<file path="config.mk">
export PLATFORM = asap7
export DESIGN_NAME = apb_fsm_controller_flat
export DESIGN_NICKNAME = d
export VERILOG_FILES = /design/src/rtl/apb_fsm_controller_if.sv /design/src/rtl/apb_fsm_controller.sv /design/src/flat_wrapper.sv
export SDC_FILE = /design/constraint.sdc
export NUM_CORES = 1
export LEC_CHECK = 0
export BUFFER_PORTS_ARGS = -buffer_cell BUFx2_ASAP7_75t_R
export CAP_MARGIN = 20
export CORE_MARGIN = 1
export CORE_UTILIZATION = 50
export CORNER = BC
export DETAILED_ROUTE_END_ITERATION = 8
export GPL_TIMING_DRIVEN = 0
export PLACE_DENSITY = 0.77
export SYNTH_ARGS = -nofsm -noshare
export SYNTH_HDL_FRONTEND = slang
export SYNTH_SLANG_ARGS = --single-unit
</file>
<file path="constraint.sdc">
# times in ps, capacitances in fF
create_clock -name Hclk -period 450 [get_ports Hclk]
set_input_delay 45 -clock Hclk [delete_from_list [all_inputs] [get_ports Hclk]]
set_output_delay 45 -clock Hclk [all_outputs]
set_load 5 [all_outputs]
</file>
<file path="src/rtl/apb_fsm_controller_if.sv">
// AHB-side address/data signals and APB bus of the AHB-to-APB sequencer; Pready exists only with APB_PREADY_EN.
// slave modport belongs to the controller, master modport to the surrounding bridge/peripheral model.
interface apb_fsm_controller_if #(
  parameter int ADDR_W = 32,
  parameter int DATA_W = 32
);
  logic              valid;
  logic              Hwrite;
  logic [ADDR_W-1:0] Haddr;
  logic [DATA_W-1:0] Hwdata;
  logic [2:0]        tempselx;
  logic [DATA_W-1:0] Prdata;
`ifdef APB_PREADY_EN
  logic              Pready;
`endif
  logic [2:0]        Pselx;
  logic              Penable;
  logic              Pwrite;
  logic [ADDR_W-1:0] Paddr;
  logic [DATA_W-1:0] Pwdata;
  logic              Hreadyout;
  logic [DATA_W-1:0] Hrdata;

  modport slave (
`ifdef APB_PREADY_EN
    input  Pready,
`endif
    input  valid, Hwrite, Haddr, Hwdata, tempselx, Prdata,
    output Pselx, Penable, Pwrite, Paddr, Pwdata, Hreadyout, Hrdata
  );

  modport master (
`ifdef APB_PREADY_EN
    output Pready,
`endif
    output valid, Hwrite, Haddr, Hwdata, tempselx, Prdata,
    input  Pselx, Penable, Pwrite, Paddr, Pwdata, Hreadyout, Hrdata
  );
endinterface

</file>
<file path="src/rtl/apb_fsm_controller.sv">
// AHB-to-APB sequencer: each accepted AHB transfer becomes an APB SETUP+ENABLE pair, one transfer buffered (APB_PREADY_EN adds Pready wait states).
// Read latency 2 cycles; master stalled via Hreadyout while a buffered transfer drains or a read is in SETUP.
module apb_fsm_controller #(
  parameter int ADDR_W = 32,
  parameter int DATA_W = 32
) (
  input logic                  Hclk,
  input logic                  Hreset,
  apb_fsm_controller_if.slave  bus
);

  typedef enum logic [2:0] {
    IDLE, WWAIT, READ, RENABLE, WRITE, WRITEP, WENABLE, WENABLEP
  } state_t;

  typedef struct packed {
    logic [2:0]        sel;
    logic              en;
    logic              wr;
    logic [ADDR_W-1:0] addr;
    logic [DATA_W-1:0] wdata;
    logic              hready;
  } apb_out_t;

  localparam apb_out_t OUT_RST = '{sel: 3'b000, en: 1'b0, wr: 1'b0,
                                   addr: '0, wdata: '0, hready: 1'b1};

  state_t            state, state_nxt;
  apb_out_t          out_q, out_d;
  logic [ADDR_W-1:0] pend_addr, pend_addr_nxt;
  logic [2:0]        pend_sel, pend_sel_nxt;
  logic              pend_wr, pend_wr_nxt;
  logic              pready;

`ifdef APB_PREADY_EN
  assign pready = bus.Pready;
`else
  assign pready = 1'b1;
`endif

  always_ff @(posedge Hclk or posedge Hreset) begin
    if (Hreset) begin
      state     <= IDLE;
      out_q     <= OUT_RST;
      pend_addr <= '0;
      pend_sel  <= '0;
      pend_wr   <= 1'b0;
    end else begin
      state     <= state_nxt;
      out_q     <= out_d;
      pend_addr <= pend_addr_nxt;
      pend_sel  <= pend_sel_nxt;
      pend_wr   <= pend_wr_nxt;
    end
  end

  always_comb begin
    state_nxt     = state;
    out_d         = out_q;
    pend_addr_nxt = pend_addr;
    pend_sel_nxt  = pend_sel;
    pend_wr_nxt   = pend_wr;

    case (state)
      // ENABLE states only move on once the peripheral is ready
      IDLE, RENABLE, WENABLE: begin
        if (state == IDLE || pready) begin
          out_d.en = 1'b0;
          if (bus.valid && bus.Hwrite) begin
            state_nxt     = WWAIT;
            pend_addr_nxt = bus.Haddr;
            pend_sel_nxt  = bus.tempselx;
            pend_wr_nxt   = 1'b1;
            out_d.sel     = 3'b000;
            out_d.hready  = 1'b1;
          end else if (bus.valid) begin
            state_nxt    = READ;
            out_d.addr   = bus.Haddr;
            out_d.sel    = bus.tempselx;
            out_d.wr     = 1'b0;
            out_d.hready = 1'b0;
          end else begin
            state_nxt    = IDLE;
            out_d.sel    = 3'b000;
            out_d.hready = 1'b1;
          end
        end
      end

      // write data arrives now; a new address may be buffered in the same cycle
      WWAIT: begin
        out_d.addr  = pend_addr;
        out_d.sel   = pend_sel;
        out_d.wdata = bus.Hwdata;
        out_d.wr    = 1'b1;
        out_d.en    = 1'b0;
        if (bus.valid) begin
          state_nxt     = WRITEP;
          out_d.hready  = 1'b0;
          pend_addr_nxt = bus.Haddr;
          pend_sel_nxt  = bus.tempselx;
          pend_wr_nxt   = bus.Hwrite;
        end else begin
          state_nxt    = WRITE;
          out_d.hready = 1'b1;
        end
      end

      WRITE: begin
        out_d.en = 1'b1;
        if (bus.valid) begin
          state_nxt     = WENABLEP;
          out_d.hready  = 1'b0;
          pend_addr_nxt = bus.Haddr;
          pend_sel_nxt  = bus.tempselx;
          pend_wr_nxt   = bus.Hwrite;
        end else begin
          state_nxt    = WENABLE;
          out_d.hready = 1'b1;
        end
      end

      WRITEP: begin
        state_nxt    = WENABLEP;
        out_d.en     = 1'b1;
        out_d.hready = 1'b0;
      end

      READ: begin
        state_nxt    = RENABLE;
        out_d.en     = 1'b1;
        out_d.hready = 1'b1;
      end

      WENABLEP: begin
        if (pready) begin
          out_d.addr = pend_addr;
          out_d.sel  = pend_sel;
          out_d.en   = 1'b0;
          if (pend_wr) begin
            state_nxt    = WRITE;
            out_d.wdata  = bus.Hwdata;
            out_d.wr     = 1'b1;
            out_d.hready = 1'b1;
          end else begin
            state_nxt    = READ;
            out_d.wr     = 1'b0;
            out_d.hready = 1'b0;
          end
        end
      end

      default: begin
        state_nxt = IDLE;
        out_d     = OUT_RST;
      end
    endcase
  end

  assign bus.Pselx   = out_q.sel;
  assign bus.Penable = out_q.en;
  assign bus.Pwrite  = out_q.wr;
  assign bus.Paddr   = out_q.addr;
  assign bus.Pwdata  = out_q.wdata;
  assign bus.Hrdata  = (state == RENABLE) ? bus.Prdata : '0;

`ifdef APB_PREADY_EN
  assign bus.Hreadyout = out_q.hready &
                         (pready || !(state == RENABLE || state == WENABLE));
`else
  assign bus.Hreadyout = out_q.hready;
`endif

endmodule
</file>
<file path="src/flat_wrapper.sv">
// flat-port wrapper written by rule: the top's interface ports become plain ports
module apb_fsm_controller_flat 
#(
  parameter int ADDR_W = 32,
  parameter int DATA_W = 32
)
  (Hclk, Hreset, bus_valid, bus_Hwrite, bus_Haddr, bus_Hwdata, bus_tempselx, bus_Prdata, bus_Pselx, bus_Penable, bus_Pwrite, bus_Paddr, bus_Pwdata, bus_Hreadyout, bus_Hrdata);
  apb_fsm_controller_if #(.ADDR_W(ADDR_W), .DATA_W(DATA_W)) bus_i ();
  input logic Hclk;
  input logic Hreset;
  input wire logic [$bits(bus_i.valid)-1:0] bus_valid;
  input wire logic [$bits(bus_i.Hwrite)-1:0] bus_Hwrite;
  input wire logic [$bits(bus_i.Haddr)-1:0] bus_Haddr;
  input wire logic [$bits(bus_i.Hwdata)-1:0] bus_Hwdata;
  input wire logic [$bits(bus_i.tempselx)-1:0] bus_tempselx;
  input wire logic [$bits(bus_i.Prdata)-1:0] bus_Prdata;
  output wire logic [$bits(bus_i.Pselx)-1:0] bus_Pselx;
  output wire logic [$bits(bus_i.Penable)-1:0] bus_Penable;
  output wire logic [$bits(bus_i.Pwrite)-1:0] bus_Pwrite;
  output wire logic [$bits(bus_i.Paddr)-1:0] bus_Paddr;
  output wire logic [$bits(bus_i.Pwdata)-1:0] bus_Pwdata;
  output wire logic [$bits(bus_i.Hreadyout)-1:0] bus_Hreadyout;
  output wire logic [$bits(bus_i.Hrdata)-1:0] bus_Hrdata;
  assign bus_i.valid = bus_valid;
  assign bus_i.Hwrite = bus_Hwrite;
  assign bus_i.Haddr = bus_Haddr;
  assign bus_i.Hwdata = bus_Hwdata;
  assign bus_i.tempselx = bus_tempselx;
  assign bus_i.Prdata = bus_Prdata;
  assign bus_Pselx = bus_i.Pselx;
  assign bus_Penable = bus_i.Penable;
  assign bus_Pwrite = bus_i.Pwrite;
  assign bus_Paddr = bus_i.Paddr;
  assign bus_Pwdata = bus_i.Pwdata;
  assign bus_Hreadyout = bus_i.Hreadyout;
  assign bus_Hrdata = bus_i.Hrdata;
  apb_fsm_controller #(.ADDR_W(ADDR_W), .DATA_W(DATA_W)) u_core (.Hclk(Hclk), .Hreset(Hreset), .bus(bus_i));
endmodule
</file>
After elaboration in Yosys (flattened, before gate mapping):

Cells that the tools add are included.

* add/sub/neg operators: 0
* multiply operators: 0
* divide/modulo/power cells: 0
* $lt $le $gt $ge: 0
* eq/ne operators: 12
* shifts and indexed selects: 0
* multiplexer cells: 29
* bitwise logic cells: 0
* reduce and logical (&&, ||, !) cells: 14

Operators by type and width (count)
* $mux W32: 4
* $pmux W32 S2: 2
* $pmux W33 S3: 1
* $mux W33: 2
* $mux W3: 6
* $pmux W3 S6: 1
* $eq A3 B3 Y1 const B: 4
* $pmux W3 S2: 2
* $mux W1: 7
* $eq A3 B2 Y1 const B: 2
* $ne A2 B1 Y1 const B: 3
* $reduce_and A3 Y1: 2
* $reduce_bool A2 Y1: 3
* $reduce_or A3 Y1: 2
* $pmux W1 S5: 1
* $reduce_or A5 Y1: 1
* $ne A2 B2 Y1 const B: 2
* $pmux W1 S2: 2
* $reduce_or A2 Y1: 2
* $eq A3 B1 Y1 const B: 1
* $logic_not A3 Y1: 1
* $reduce_bool A3 Y1: 1
* $mux W2: 1
* $reduce_and A2 Y1: 1
* $logic_and A1 B1 Y1: 1

* flip-flop bits (word level): 109
* latch bits: 0
* memory bits (writable): 0
* ROM bits: 0
* bits of input ports: 103
* output and inout port bits: 102
* word-level logic and storage cells: 65
* memories: 0

Depth between registers and ports, before layout:

Gate-level depths: netlist (run 1).

* depth in word-level cells: 4
* gate-level depth with buffers: 8

Least setup slack after synthesis (run 1):

Ideal clock, no wire load.

* kind: register to output
* from: register u_core.state[0]
* to: output port bus_Hrdata[0]
* arrival: 144.1 ps
* data required time: 405.0 ps
* slack: 260.9 ps
* stages on the path, launching flop included: 6
* buffers on the path: 2
* path through: DFFASRHQNx1 BUFx4f INVx1 AND3x1 BUFx2 AND2x2

* word-level cells in the longest chain between the ends: 2

Ends and longest elaborated chain
* from (decl): RTL line apb_fsm_controller.sv:28 `state_t state, state_nxt;`
* from (signal assigned): RTL line apb_fsm_controller.sv:49 `state <= state_nxt;`
* $eq A3 B2 Y1: RTL line apb_fsm_controller.sv:165 `assign bus.Hrdata = (state == RENABLE) ? bus.Prdata : '0;`
* $mux W32: RTL line apb_fsm_controller.sv:165
* to (decl): RTL line flat_wrapper.sv:23 `output wire logic [$bits(bus_i.Hrdata)-1:0] bus_Hrdata;`

No other way between the ends.

Worst setup path in the final report (run 1):

* from: register u_core.state[0]
* to: output port bus_Hrdata[19]

Same word-level chain as after synthesis.

==> impl_metrics.json, run 1 <==
{
  "drc": 0,
  "grt-ovfl-total": 0,
  "vias": 5928,
  "cts-root-buf": "BUFx4",
  "row_count": 46,
  "ir_worst_vdd_mv": 5.93,
  "drt-pass1-iter-count": 4,
  "dieArea_um2": 217,
  "layout_min_cycle_time_ps": 267,
  "synth_warnings": 1,
  "r2r_start": "u_core.state[2]",
  "drtAntennaViolNets": 0,
  "die_w_um": 14.7,
  "synth.top_cells.by_count": "OA21x2 (136), DFFASRHQNx1 (109), NAND2x1 (104), INVx1 (76)",
  "tritoncts": "built",
  "htreeDepth": 3,
  "slew_headroom": 0.713,
  "synth.top_cell.area_share": 0.509,
  "setup_viol": 0,
  "area_growth_pct": 30.6,
  "dp_hpwl_um": 1380,
  "coreArea_um2": 158,
  "period_share": 0.594,
  "grt_max_degree": 32,
  "worst_pin_slew_ps": 91.8,
  "ys_ff_latch": 109,
  "dp_cells": 969,
  "end_kind": "output pin",
  "port-buffer-count": 203,
  "fillers": 863,
  "maxCapViolCount": 0,
  "antennaDiodeCount": 0,
  "hp-class": "input pin to asynchronous set/reset pin",
  "detail_route.iter0.violations": 120,
  "placement.cell_area_um2": 104,
  "ctsResizeCount": 0,
  "synth_most_common_cell": "OA21x2",
  "critPathRequiredTime_ps": 405,
  "wirelength_um": 1700,
  "ys_seq_area_frac": 0.509,
  "synth_area_um2": 81.1,
  "cts_buffer_depth": 2,
  "grt_usage": 0.0986,
  "worstPathArrival_ps": 222,
  "slew_viol_final": 0,
  "powerDensity_nw_per_um2": 23100,
  "ios": 205,
  "via_per_inst": 6.02,
  "clk_latency_ps": 50,
  "grt_pass1_wl_um": 2730,
  "grt_pass1_vias": 5881,
  "cts_sinks": 109,
  "tns_ps": 0,
  "clock_skew_ps": 3.27,
  "ys.flop_type": "DFFASRHQNx1",
  "hold_buffers": 0,
  "crit_path_max_fanout": 10,
  "drive_above_1_share": 0.531,
  "p_leak_nw": 56.4,
  "max_freq_ghz": 3.74,
  "criticalPathCategory": "register to output pin",
  "synthArstFlopShare": 1.00,
  "synth.distinct_cells": 29,
  "startpoint_type": "register",
  "wl_per_cell_um": 1.73,
  "nets": 991,
  "cts_buffers": 9,
  "postSynthAreaPerCell_um2": 0.144,
  "start_util": 0.515,
  "stdcell_count": 984,
  "postCtsSetupBuffers": 0,
  "die_y_um": 14.7,
  "synth_largest_area_cell": "DFFASRHQNx1",
  "rsz0062_at_grt": "no",
  "status": "finished clean",
  "critPathLaunch": "u_core.state[0]",
  "hold_viol": 0,
  "postLayoutCellArea_um2": 106,
  "clkTransAtPathRegs_ps": 22,
  "netlist_instances": 563,
  "place.gp.congestion": 0.608,
  "synth.area.top_cells": "DFFASRHQNx1 (51%), OA21x2 (17%), NAND2x1 (11%), INVx1 (4.1%), AND2x2 (3.7%)"
}
[metal layers]
| layer | up-vias | routed length (um) | share of wire | track usage |
|---|---|---|---|---|
| M1 | 2291 | - | - | - |
| M2 | 3134 | 575 | 0.34 | 0.202 |
| M3 | 384 | 800 | 0.47 | 0.195 |
| M4 | 119 | 203 | 0.12 | 0.0435 |
| M5 | 0 | 118 | 0.069 | 0.0465 |
| M6 | 0 | 0 | 0 | 0 |
| M7 | - | 0 | 0 | 0 |
[layout by cell type, fill, tap and decap left out, types with 3 or more instances in the layout]
| cell | count |
|---|---|
| INVx1 | 75 |
| OR2x2 | 34 |
| AO21x1 | 6 |
| TIEHIx1 | 109 |
| BUFx4 | 9 |
| INVx2 | 3 |
| OA21x2 | 136 |
| BUFx2 | 213 |
| AND3x1 | 3 |
| OR3x1 | 3 |
| OAI22x1 | 3 |
| BUFx3 | 13 |
| BUFx16f | 3 |
| BUFx6f | 12 |
| NAND2x1 | 104 |
| AND2x2 | 34 |
| DFFASRHQNx1 | 109 |
[through the flow]
stage / setup WS [ps] / total power [mW] / utilization / hold WS [ps]
3_5_place_dp: 238 / 2.26 / 0.662 / 38.9
2_1_floorplan: 121 / 1.98 / - / 37.3
6_report: 183 / 2.44 / 0.672 / 7.07
5_1_grt: 173 / 2.53 / 0.672 / 4.59
3_3_place_gp: 44.3 / 2.25 / 0.656 / 38.4
4_1_cts: 181 / 2.46 / 0.672 / 6.37
[logic make-up after synthesis]
group                      after synthesis  synth area share
buffers and inverters                  114            0.0891
xor gates and xnor gates                 1           0.00198
AOI/OAI and AO/OA                      155             0.200
adders and majority gates                1           0.00162
DFF                                    109             0.509
other                                    1          0.000539
and+or+nand+nor                        182             0.198
[layout make-up]
class / instances / area [um2] / share of cell area
Clock buffer: 13 / 1.47 / 0.0139
Clock inverter: 2 / 0.190 / 0.00179
Tap cell: 92 / 2.68 / 0.0253
Sequential cell: 109 / 41.3 / 0.390
Multi-Input combinational cell: 339 / 32.5 / 0.307
Buffer: 35 / 3.70 / 0.0349
Tie cell: 109 / 4.77 / 0.0450
Timing Repair Buffer: 206 / 15.8 / 0.149
Inverter: 79 / 3.54 / 0.0334
[critical path, stage by stage, from the launching register on]
cell	delay [ps]
DFFASRHQNx1	47
BUFx4f	22
INVx1	11
AND3x1	27
BUFx2	26
AND2x2	19
BUFx2	19
[sequential cells by signal, indices dropped and copies added (netlist names)]
register and cells:
u_core.bus.Hreadyout 1, u_core.bus.Pselx 3, u_core.bus.Penable 1, u_core.state 3, u_core.pend_wr 1, u_core.bus.Pwrite 1
u_core.pend_addr 32, u_core.bus.Paddr 32, u_core.bus.Pwdata 32, u_core.pend_sel 3
[final timing paths]
check / cells past startpoint / slack (ps) / to
max: 6 / 183 / bus_Hrdata[19]
min: 2 / 7 / u_core.bus.Pwdata[13]
max reg2reg: 7 / 254 / u_core.bus.Paddr[16]
min reg2reg: 1 / 39 / u_core.bus.Pselx[2]
max in group asynchronous: 4 / 344 / u_core.bus.Hreadyout
min in group Hclk: 2 / 8 / u_core.pend_addr[7]
[report_power, final]
part	internal, mW	switching [mW]	total, mW
Sequential	0.653	0.114	0.767
Combinational	0.697	0.783	1.48
Clock	0.0819	0.114	0.196
Total	1.43	1.01	2.44
No activity file was read; power rests on OpenSTA's default activity.
==> run 2: changes to the inputs <==
Clock period 450 ps to 270 ps, I/O delays scaled along.
==> impl_metrics.json, run 2 (same netlist as run 1, synthesis figures left out) <==
{
  "critPathTopFamily": "buffers and inverters",
  "htreeDepth": 3,
  "worstPathArrival_ps": 223,
  "grt_pass1_wl_um": 2880,
  "clock_skew_ps": 3.61,
  "place.gp.congestion": 0.618,
  "clk_latency_ps": 49,
  "rsz0062_at_grt": "no",
  "max_freq_ghz": 4.01,
  "row_count": 46,
  "port-buffer-count": 203,
  "via_per_inst": 5.91,
  "nets": 1067,
  "postLayoutCellArea_um2": 111,
  "detail_route.iter0.violations": 136,
  "setup_viol": 0,
  "crit_path_max_fanout": 10,
  "fillers": 861,
  "area_growth_pct": 36.8,
  "crit_buf_inv": 4,
  "fin_util": 0.704,
  "critPathRequiredTime_ps": 243,
  "powerDensity_nw_per_um2": 36700,
  "drtAntennaViolNets": 0,
  "drc": 0,
  "dp_worst_setup_slack_ps": 75.6,
  "ios": 205,
  "start_util": 0.515,
  "status": "finished clean",
  "drive_above_1_share": 0.568,
  "drt-pass1-iter-count": 4,
  "p_leak_nw": 59.1,
  "tritoncts": "built",
  "slew_viol_final": 0,
  "worst_slack_ps": 20.4,
  "clkTransAtPathRegs_ps": 24,
  "die_y_um": 14.7,
  "dp_hpwl_um": 1370,
  "crit_path_cell_trace": "BUFx4f > INVx1 > AND3x1 > BUFx2 > AND2x2 > BUFx2",
  "dieArea_um2": 217,
  "final_cell_mix": "BUFx2 (290), OA21x2 (136), DFFASRHQNx1 (109), TIEHIx1 (109), NAND2x1 (104)",
  "die_w_um": 14.7,
  "stdcell_count": 1059,
  "tns_ps": 0,
  "dp_cells": 968,
  "coreArea_um2": 158,
  "end_kind": "output pin",
  "criticalPathCategory": "register to output pin",
  "cts_buffers": 9,
  "startpoint_type": "register",
  "placement.cell_area_um2": 104,
  "cpMostUsedCell": "BUFx2",
  "cts_buffer_depth": 2,
  "total_power_mw": 4.07,
  "period_share": 0.924,
  "slowest_stage": "DFFASRHQNx1",
  "maxCapViolCount": 0,
  "ir_worst_vdd_mv": 9.04,
  "grt_usage": 0.103,
  "cts_sinks": 109,
  "slew_headroom": 0.716,
  "grt-ovfl-total": 0,
  "postCtsSetupBuffers": 0,
  "vias": 6260,
  "layout_min_cycle_time_ps": 250,
  "cts-root-buf": "BUFx4",
  "wl_per_cell_um": 1.70,
  "holdWs_ps": 2.58,
  "grt_pass1_vias": 6271,
  "antennaDiodeCount": 0,
  "critical-path-max-stage-delay_ps": 47,
  "hp-class": "input pin to asynchronous set/reset pin",
  "worst_pin_slew_ps": 90.9,
  "wirelength_um": 1800,
  "hold_viol": 0,
  "final_common_cell": "BUFx2",
  "grt_max_degree": 44
}
run 2: changes by cell type in the layout (fill, tap and decap cells not counted):
cell,before,now
INVx4,2,3
BUFx16f,3,2
BUFx12,1,0
BUFx2,213,290
BUFx8,1,0
run 2: worst reg2reg max path, stage by stage (launching register included):
cell	delay, ps
DFFASRHQNx1	51
BUFx6f	22
INVx2	9
AND2x2	18
AO211x2	25
BUFx6f	22
BUFx6f	20
OA21x2	17
run 2: repair_timing:
| action | CTS | global route |
|---|---|---|
| hold buffers | 68 | 9 |
| resized for setup | 0 | 0 |
| endpoints found under the hold margin | 92 | 9 |
run 2: where the power goes:
part / switching [mW] / leakage [nW] / total, mW / internal (mW)
Combinational: 1.32 / 44.7 / 2.50 / 1.18
Sequential: 0.190 / 13.4 / 1.28 / 1.09
Clock: 0.193 / 0.984 / 0.291 / 0.0976
Total: 1.70 / 59.1 / 4.07 / 2.37
run 2: worst paths after layout:
kind	start	to	slack, ps	cells after the start
max	u_core.state[0]	bus_Hrdata[19]	20	6
min	Hreset	u_core.bus.Pwdata[11]	3	3
max reg2reg	u_core.state[2]	u_core.bus.Paddr[16]	74	7
min reg2reg	u_core.bus.Pselx[2]	u_core.bus.Pselx[2]	39	1
max in group asynchronous	Hreset	u_core.bus.Hreadyout	151	5
min in group Hclk	bus_Haddr[3]	u_core.pend_addr[3]	3	3
run 2: cell type report:
type	count	area, um2	share of cell area
buffer	35	3.70	0.0334
timing repair buffer	282	21.1	0.190
clock inverter	3	0.277	0.00250
sequential	109	41.3	0.372
clock buffer	11	1.06	0.00959
inverter	79	3.54	0.0319
multi-input combinational	339	32.5	0.293
tap	92	2.68	0.0242
tie	109	4.77	0.0430
run 2: layer usage:
metal | track usage | vias up | share of wire | wire, um
M3 | 0.208 | 429 | 0.49 | 876
M6 | 0 | 0 | 0 | 0
M2 | 0.208 | 3273 | 0.33 | 593
M1 | - | 2442 | - | -
M7 | 0 | - | 0 | 0
M5 | 0.0436 | 0 | 0.059 | 107
M4 | 0.0467 | 116 | 0.12 | 221
==> run 3: changes to the inputs <==
Settings changed: CORE_UTILIZATION 50 to 47, PLACE_DENSITY 0.77 to 0.76.
Clock period 270 ps to 205 ps, I/O delays scaled along.
==> impl_metrics.json, run 3 (same netlist as run 1, synthesis figures left out) <==
{
  "dp_hpwl_um": 1300,
  "share_comb_of_total_power": 0.629,
  "clock_skew_ps": 3.83,
  "worstPathArrival_ps": 195,
  "tritoncts": "built",
  "status": "finished with violations",
  "cts-root-buf": "BUFx4",
  "slowest_stage": "DFFASRHQNx1",
  "row_count": 48,
  "place.gp.congestion": 0.587,
  "clkTransAtPathRegs_ps": 22,
  "dp_worst_setup_slack_ps": 12.7,
  "final_common_cell": "BUFx2",
  "final_cell_mix": "BUFx2 (279), OA21x2 (136), DFFASRHQNx1 (109), TIEHIx1 (109), NAND2x1 (104)",
  "port-buffer-count": 203,
  "grt_max_degree": 46,
  "cts_buffer_depth": 2,
  "grt_usage": 0.0994,
  "start_util": 0.479,
  "coreArea_um2": 169,
  "p_leak_nw": 67.1,
  "dieArea_um2": 229,
  "crit_path_max_fanout": 6,
  "fillers": 857,
  "postLayoutCellArea_um2": 119,
  "tns_ps": -211,
  "slew_headroom": 0.632,
  "hp-class": "input pin to register",
  "end_kind": "output pin",
  "rsz0062_at_grt": "yes",
  "worst_pin_slew_ps": 118,
  "cts_sinks": 109,
  "p_sw_frac": 0.405,
  "area_growth_pct": 46.1,
  "worst_slack_ps": -10.0,
  "grt-ovfl-total": 0,
  "placement.cell_area_um2": 104,
  "hold_viol": 0,
  "critPathRequiredTime_ps": 185,
  "htreeDepth": 3,
  "crit_path_cell_trace": "BUFx6f > INVx3 > AND3x4 > BUFx3 > AND2x2 > BUFx3",
  "cpMostUsedCell": "BUFx3",
  "failed_checks": "negative setup slack",
  "period_share": 1.05,
  "powerDensity_nw_per_um2": 48300,
  "detail_route.iter0.violations": 104,
  "grt_pass1_wl_um": 2960,
  "clkPwrFrac": 0.078,
  "wl_per_cell_um": 1.66,
  "nets": 1110,
  "cts_buffers": 9,
  "drc": 0,
  "die_w_um": 15.1,
  "p_seq_frac": 0.293,
  "ios": 205,
  "drtAntennaViolNets": 0,
  "fin_util": 0.700,
  "drive_above_1_share": 0.590,
  "grt_pass1_vias": 6328,
  "critical-path-max-stage-delay_ps": 48,
  "p_int_mw": 3.41,
  "maxCapViolCount": 0,
  "startpoint_type": "register",
  "vias": 6391,
  "wirelength_um": 1840,
  "layout_min_cycle_time_ps": 215,
  "ir_worst_vdd_mv": 12.0,
  "drt-pass1-iter-count": 4,
  "slew_viol_final": 0,
  "via_per_inst": 5.77,
  "setup_viol": 40,
  "antennaDiodeCount": 0,
  "switchingPower_mw": 2.32,
  "clk_latency_ps": 50,
  "die_y_um": 15.1,
  "holdWs_ps": 4.90,
  "max_freq_ghz": 4.65,
  "criticalPathCategory": "register to output pin"
}
## run 3: cell types whose count changed in the layout (fill, tap and decap cells not counted), sizes merged
cell,previous run,this run
BUF,328,371
NAND2,106,107
CKINVDC,0,1
## run 3: power groups by stage
stage	Sequential, mW	Clock (mW)	Combinational (mW)
5_1_grt	1.71	0.471	3.74
6_report	1.68	0.446	3.60
2_1_floorplan	1.69	0	2.66
3_3_place_gp	1.71	0	3.23
4_1_cts	1.68	0.453	3.48
3_5_place_dp	1.71	0	3.25
## run 3: timing repair
item,in CTS,in global routing
gates resized for setup,104,32
endpoints found under the setup margin,32,122
hold buffers,104,0
cloned,1,7
hold endpoints to repair,138,0
pin swaps,7,3
setup buffers,5,3
## run 3: critical path, delay by kind of cell, from the launching register on
kind          cells  cell delay [ps]
buf+inv           4               56
flops             1               48
simple gates      2               38
## run 3: path summary, 6_finish.rpt
check,from,end,slack (ps),cells past startpoint
worst max-delay path,u_core.state[0],bus_Hrdata[25],-10,6
worst min-delay path,bus_Hwdata[30],u_core.bus.Pwdata[30],5,4
worst max register to register,u_core.state[0],u_core.bus.Paddr[21],-2,7
worst min register to register,u_core.bus.Pselx[2],u_core.bus.Pselx[2],39,1
max in group asynchronous,Hreset,u_core.bus.Paddr[7],106,5
min in group asynchronous,Hreset,u_core.bus.Pwdata[5],6,3
## run 3: through the flow
step	std cells	total power, mW
after floorplan	671	4.34
after global placement	970	4.94
after detailed placement	972	4.96
after CTS	1098	5.61
after global routing	1108	5.92
final	1108	5.73
## run 3: layer usage
metal  global-route usage  wire [um]  vias up
M1                      -          -     2531
M2                  0.203        633     3351
M3                  0.199        882      398
M4                 0.0431        208      111
M5                 0.0433        114        0
M6                      0          0        0
M7                      0          0        -
## run 3: area by class of cell
type | instances | area [um2] | area share
tie cells | 109 | 4.77 | 0.0402
plain buffers | 35 | 4.37 | 0.0369
well taps | 96 | 2.80 | 0.0236
clock inverters | 4 | 0.554 | 0.00467
clock buffers | 12 | 1.40 | 0.0118
inverters | 79 | 3.62 | 0.0305
flip-flops and latches | 109 | 41.3 | 0.349
multi-input cells | 340 | 33.2 | 0.280
repair buffers | 324 | 26.5 | 0.224
